[src/rtl/regwb_scheduler.sv]
// regwb_scheduler: arbitrates register-bank writeback requesters, settles the mux selects, then strobes reg_wr.
// Optional macro ROUND_ROBIN_EN selects round-robin arbitration; otherwise the lowest index wins.
module regwb_scheduler #(
    parameter int unsigned NREQ          = 4,
    parameter int unsigned SETTLE_CYCLES = 1
) (
    input  logic              clk,
    input  logic              reset,
    input  logic [NREQ-1:0]   req,
    input  logic [3*NREQ-1:0] req_dst,
    input  logic [4*NREQ-1:0] req_src,
    input  logic [4:0]        wr_reg,
    output logic [2:0]        regdst_sel,
    output logic [3:0]        memtoreg_sel,
    output logic              reg_wr,
    output logic [NREQ-1:0]   req_ack,
    output logic              req_err,
    output logic              busy
);
    localparam int unsigned IDW = (NREQ > 1) ? $clog2(NREQ) : 1;

    typedef enum logic [1:0] {IDLE, SETUP, WRITE, ACK} state_t;

    state_t         state;
    logic [IDW-1:0] id;
    logic [2:0]     cnt;
    logic [IDW-1:0] win_id;
    logic [2:0]     win_dst;
    logic [3:0]     win_src;
    logic [NREQ-1:0] win_hot;
`ifdef ROUND_ROBIN_EN
    logic [IDW-1:0] ptr;
    int unsigned    best;
    int unsigned    dist;
`endif

    always_comb begin
        win_id = '0;
`ifdef ROUND_ROBIN_EN
        // Distance from ptr+1 going upward with wrap; the nearest requester wins.
        best = NREQ;
        dist = 0;
        for (int unsigned i = 0; i < NREQ; i++) begin
            dist = (i + NREQ - 32'(ptr) - 1) % NREQ;
            if (req[i] && (dist < best)) begin
                best   = dist;
                win_id = IDW'(i);
            end
        end
`else
        for (int unsigned i = NREQ; i > 0; i--) begin
            if (req[i-1]) win_id = IDW'(i - 1);
        end
`endif
        win_dst = '0;
        win_src = '0;
        for (int unsigned i = 0; i < NREQ; i++) begin
            if (IDW'(i) == win_id) begin
                win_dst = req_dst[3*i +: 3];
                win_src = req_src[4*i +: 4];
            end
        end
        win_hot = NREQ'(1) << win_id;
    end

    always_ff @(posedge clk) begin
        if (reset) begin
            state        <= IDLE;
            id           <= '0;
            cnt          <= '0;
            regdst_sel   <= '0;
            memtoreg_sel <= '0;
            reg_wr       <= 1'b0;
            req_ack      <= '0;
            req_err      <= 1'b0;
            busy         <= 1'b0;
`ifdef ROUND_ROBIN_EN
            ptr          <= IDW'(NREQ - 1);
`endif
        end else begin
            reg_wr  <= 1'b0;
            req_ack <= '0;
            req_err <= 1'b0;
            case (state)
                IDLE: begin
                    if (|req) begin
                        id   <= win_id;
                        busy <= 1'b1;
`ifdef ROUND_ROBIN_EN
                        ptr  <= win_id;
`endif
                        // Illegal destination: drop straight to ACK, selects keep their old value.
                        if (win_dst > 3'd4) begin
                            req_ack <= win_hot;
                            req_err <= 1'b1;
                            state   <= ACK;
                        end else begin
                            regdst_sel   <= win_dst;
                            memtoreg_sel <= win_src;
                            cnt          <= 3'(SETTLE_CYCLES - 1);
                            state        <= SETUP;
                        end
                    end
                end
                SETUP: begin
                    if (cnt == '0) begin
                        reg_wr <= (wr_reg != 5'd0);
                        state  <= WRITE;
                    end else begin
                        cnt <= cnt - 3'd1;
                    end
                end
                WRITE: begin
                    req_ack <= NREQ'(1) << id;
                    state   <= ACK;
                end
                ACK: begin
                    busy  <= 1'b0;
                    state <= IDLE;
                end
                default: state <= IDLE;
            endcase
        end
    end
endmodule

[config.mk]
export PLATFORM = asap7
export DESIGN_NAME = regwb_scheduler
export DESIGN_NICKNAME = d
export VERILOG_FILES = /design/src/rtl/regwb_scheduler.sv
export SDC_FILE = /design/constraint.sdc
export NUM_CORES = 1
export LEC_CHECK = 0
export BUFFER_PORTS_ARGS = -buffer_cell BUFx3_ASAP7_75t_R
export CORE_MARGIN = 2
export CORE_UTILIZATION = 49
export CORNER = TC
export DETAILED_ROUTE_END_ITERATION = 10
export PLACE_DENSITY = 0.8
export SETUP_SLACK_MARGIN = 20.0
export SLEW_MARGIN = 5
export SYNTH_ARGS = -nofsm -noshare
export SYNTH_HDL_FRONTEND = slang
export SYNTH_SLANG_ARGS = --single-unit
[constraint.sdc]
# times in ps, capacitances in fF
create_clock -name clk -period 320 [get_ports clk]
set_input_delay 32 -clock clk [delete_from_list [all_inputs] [get_ports clk]]
set_output_delay 32 -clock clk [all_outputs]
set_load 2 [all_outputs]
Word-level counts from Yosys, hierarchy flattened:

Index checks and enable logic that the tools add are counted.

* output and inout port bits: 14
* memories: 0
* register bits: 21
* latch bits: 0
* RAM bits: 0
* logic and storage cells: 68
* bits in read-only memories: 0
* bits of input ports: 39

* reductions and logical operators: 14
* mux-type cells: 26
* shift-type cells: 2
* add/sub/neg operators: 1
* bitwise logic cells: 5
* divide/modulo/power cells: 0
* multiply operators: 0
* $lt $le $gt $ge: 1
* equal/unequal tests: 10

Operator list (number)
* 4-bit two-way mux: 6
* 3-bit two-way mux: 7
* 2-bit two-way mux: 7
* 2-bit inequality test, second input constant: 4
* 2-bit one-hot mux with 4 select lines: 1
* 4-bit one-hot mux with 2 select lines: 1
* 1-bit by 2-bit << shifter with 4-bit output, first input constant: 2
* 3-bit one-hot mux with 2 select lines: 1
* 2-bit AND reduction: 3
* 3-bit OR reduction: 2
* 1-bit inverter: 5
* 5-bit nonzero test: 1
* 2-bit == test, first input constant: 2
* 2-bit == test, second input constant: 2
* 2-bit logical NOT: 2
* 4-bit AND reduction: 1
* 2-bit nonzero test: 2
* 4-bit OR reduction: 1
* 3-bit > comparator, second input constant: 1
* 3-bit logical NOT: 1
* 3-bit AND reduction: 1
* 3-bit by 1-bit subtractor with 3-bit output, second input constant: 1
* 1-bit by 2-bit == test with 1-bit output, first input constant: 1
* 2-bit by 1-bit == test with 1-bit output, second input constant: 1
* other kinds (2): 3

Depth between registers and ports, before layout:

* word-level depth: 13
* mapped depth: 8
* gate-level depth less buffers: 6

Worst setup path after synthesis:

Ideal clock, no wire load.

* kind: input to register
* start: input req[2]
* end: register memtoreg_sel[1]
* arrival time: 239.6 ps
* setup time: 20.2 ps
* cell stages on the path: 8
* path slack: 60.2 ps
* data required time: 299.8 ps
* buffers on the path: 2
* cell sequence: BUFx4f -> NOR3x1 -> OA21x2 -> OR4x1 -> OA21x2 -> BUFx6f -> NOR2x1 -> OA211x2

* longest elaborated chain between the ends: 11
* elaborated cells between the ends (all ways): 19
* those cells by class: order compare (1); eq/ne (3); mux (11); bitwise (1); reduce/logical (3)

RTL lines
* from (decl): line 9 `input logic [NREQ-1:0] req,`
* 2-bit two-way mux (3 in series): line 52 `if (req[i-1]) win_id = IDW'(i - 1);`
* 2-bit logical NOT: line 58 `if (IDW'(i) == win_id) begin`
* 3-bit two-way mux (4 in series): line 58
* 3-bit > comparator: line 93 `if (win_dst > 3'd4) begin`
* 1-bit inverter (no line)
* 3-bit AND reduction (no line)
* to (signal assigned): line 99 `memtoreg_sel <= win_src;`
* to (decl): line 14 `output logic [3:0] memtoreg_sel,`

Parallel ways exist; a longest one is shown, timed or not.
A chain may end at the register's enable or synchronous reset.

Worst setup path in the final report:

* start: register state[1]
* end: register regdst_sel[0]

* longest elaborated chain between the ends: 2

RTL lines
* from (decl): line 24 `state_t state;`
* from (signal assigned): line 68 `state <= IDLE;`
* from (signal assigned): line 96 `state <= ACK;`
* from (signal assigned): line 101 `state <= SETUP;`
* 2-bit logical NOT: line 84 `case (state)`
* 3-bit AND reduction (no line)
* to (signal assigned): line 98 `regdst_sel <= win_dst;`
* to (decl): line 13 `output logic [2:0] regdst_sel,`

Every way passes these cells.

==> run metrics <==
crit-path leading delay family compound AO/OA/AOI/OAI gates; Sequential cell area 6.124 um2; WP buf/inv 0; R2R setup slack 62 ps; clock buffer depth 2; reg-to-reg critical path endpoint regdst_sel[0]; HP Start req[0]; H-Tree Depth 1; warnings from Yosys 1; largest net degree at the start of global routing 19; first-pass GRT wire length ~700 um; wl on M2 about 150 um; die area roughly 99 um2; First-pass DRT Iterations 2; worst path required time around 360 ps; M3 wire len 205 um; share of the synthesized area in the top cell type between 30% and 40%; All-Layer GR Usage 5.416%; critical-path cell list NAND2x1 > AO21x1 > OR2x4 > OA21x2 > OA21x2; Layout Nets 234; worst rel slew slack roughly two thirds; RSZ-0062 raised after global routing no; Diodes inserted 0; worst-skew pair later-pin latency between 40 and 50 ps; Final Cycle Share between 80% and 90%; Worst Max-Slew Pin Slew 104.6 ps; Synth Instances ~140; final wirelength roughly 440 um; GP Congestion between 0.5 and 0.6; IO Count between 50 and 60; Hold Crit Class input port to flop; hold path depth 2; DRC viols 0; TritonCTS clock tree done; synth-to-layout area growth 33.42%; Post-synth top flop DFFHQNx1; leakage about 21 nW; run status complete, no violations; clk_skew 5.027 ps; Fin. Hold Viols 0; Worst-path clk slew roughly 34 ps; Synthesized Nets between 150 and 200; worst r2r src state[1]; Initial DRC Count 83; Max-Cap Viols 0; Hold Path Sink req_ack[0]; Multi-input gate area between 9 and 10 um2; flops & latches, synth 21; Core Box Area 33.37 um2; vias per cell approximately 6.5; Area contributors post-synth DFFHQNx1 35%, OA211x2 6.7%, AO21x1 6.6%; CP max stage delay 79 ps; Resize count post-CTS 0; CP arrival slightly below 300 ps; CTS Sinks 21; vias in the first global route around 1500; DPL Wire Length approximately 380 um; critical path class flop to flop; CP max FO 11; number of CTS-inserted buffers 3; CP max stage cell DFFHQNx1; Die Width between 9 and 10 um; most used cell, CP OA21x2; Max Slew Vio Count 0; IO buf count 52; Yosys cell types 29; worst r2r path cells 5; ys async rst share 0%; M4 WL ~37 um; share of cells above drive strength 1 between 40 and 50%; non-filler cells, final 236; Post-Route Hold Slack ~8.5 ps; post-route setup TNS 0 ps; Mean Syn Cell Area about 0.12 um2; Die Y 9.945 um; sequential element share of the synthesized area 35.35%; Placed Instances 230; biggest area consumer among synthesized cells DFFHQNx1; DR vias roughly 1500; antenna-violating nets left 0; minimum clock period around 260 ps; cell area power density between 8000 and 9000 nW/um2; # rows 21; fmax between 3000 and 4000 MHz; Post-CTS Setup Bufs 0; final setup vio count 0; Initial Util between 50% and 60%; Filler cells roughly 190; crit path capture type flop; grt ovf 0; clk root buf BUFx2; CP Launch Type flop; routed len/inst roughly 1.9 um; synthesized area about 17 um2; peak supply drop between 0.007 and 0.008 V
## layout by cell type (no fill, tap or decap), types with 2 or more instances in the layout
cell	n
AND2x2	9
AND3x1	10
AND4x1	3
AO21x1	13
AO222x2	4
AO22x1	2
AO32x1	4
BUFx2	5
BUFx3	53
DFFHQNx1	21
INVx1	23
NAND2x1	3
NOR2x1	4
OA211x2	10
OA21x2	7
OAI21x1	4
OR2x2	2
OR3x1	6
OR4x1	2
## area by class of cell
type,count,share of cell area (%)
inverters,23,4.353
well taps,42,5.300
multi-input cells,91,41.32
clock buffers,4,1.830
repair buffers,55,20.69
flip-flops and latches,21,26.50
## sequential cells by signal (all words and copies together), names as in the netlist
signal / flops
memtoreg_sel: 4
req_ack: 4
id: 2
busy: 1
state: 2
regdst_sel: 3
cnt: 3
reg_wr: 1
req_err: 1
## worst register-to-register path, stage delays in order, from the launching register on
cell	delay, ps
DFFHQNx1	79
NAND2x1	36
AO21x1	50
OR2x4	43
OA21x2	20
OA21x2	21
## kinds of logic (layout without fill, tap and decap cells)
family	after synthesis	count (layout)	share of synthesized area, %
AOI/OAI and AO/OA	47	47	31.23
and+or+nand+nor	44	44	23.91
buffers and inverters	29	82	9.512
DFF	21	21	35.35
## worst max path at each step
stage                  start               to  slack, ps  cells past startpoint
floorplan             req[2]  memtoreg_sel[1]         60                      8
global placement      req[1]       req_ack[3]         37                      7
detailed placement    req[1]       req_ack[2]         30                      7
CTS                 state[1]    regdst_sel[0]         63                      5
global route        state[1]    regdst_sel[0]         54                      5
finish              state[1]    regdst_sel[0]         62                      5
## synthesized netlist by cell type, types with 3 or more instances
| cell type | instances |
|---|---|
| NAND2x1 | 3 |
| AND2x2 | 9 |
| OAI21x1 | 4 |
| AO21x1 | 13 |
| OR3x1 | 6 |
| OA211x2 | 10 |
| AND3x1 | 10 |
| AO32x1 | 4 |
| NOR2x1 | 4 |
| AND4x1 | 3 |
| OA21x2 | 7 |
| INVx1 | 23 |
| DFFHQNx1 | 21 |
| AO222x2 | 4 |
## metrics by stage
| stage | cell area, um2 | setup slack, ps | power, W | util [%] |
|---|---|---|---|---|
| final | 23.11 | 62.38 | 0.0002011 | 69.24 |
| after global routing | 23.11 | 54.15 | 0.0002075 | 69.24 |
| after CTS | 23.04 | 63.47 | 0.0002018 | 69.03 |
| after detailed placement | 22.54 | 30.17 | 0.0001576 | 67.54 |
| after global placement | 22.54 | 37.11 | 0.0001571 | 67.54 |
| after floorplan | 17.32 | 60.20 | 0.0001372 | - |
## repair_timing
item | in CTS | in global routing
setup endpoints to repair | 0 | 0
endpoints found under the hold margin | 1 | 1
hold buffers | 1 | 1
## per-layer routing
metal  share of wire, %  vias to the layer above  track usage, %
M7                    0                        -               0
M6                    0                        0               0
M5                   10                        0           3.501
M4                  8.4                       40           2.336
M3                   47                      109           10.40
M2                   34                      783           10.41
M1                    -                      613               -
## power by group
| group | total [W] | internal (W) | switching [W] | leakage, nW |
|---|---|---|---|---|
| combinational | 0.0000640 | 0.0000358 | 0.0000282 | 15.7 |
| clock | 0.0000469 | 0.0000228 | 0.0000241 | 0.512 |
| sequential | 0.0000902 | 0.0000867 | 0.00000348 | 4.70 |
| total | 0.000201 | 0.000145 | 0.0000558 | 20.9 |
Power figures use the tool's default switching activity.
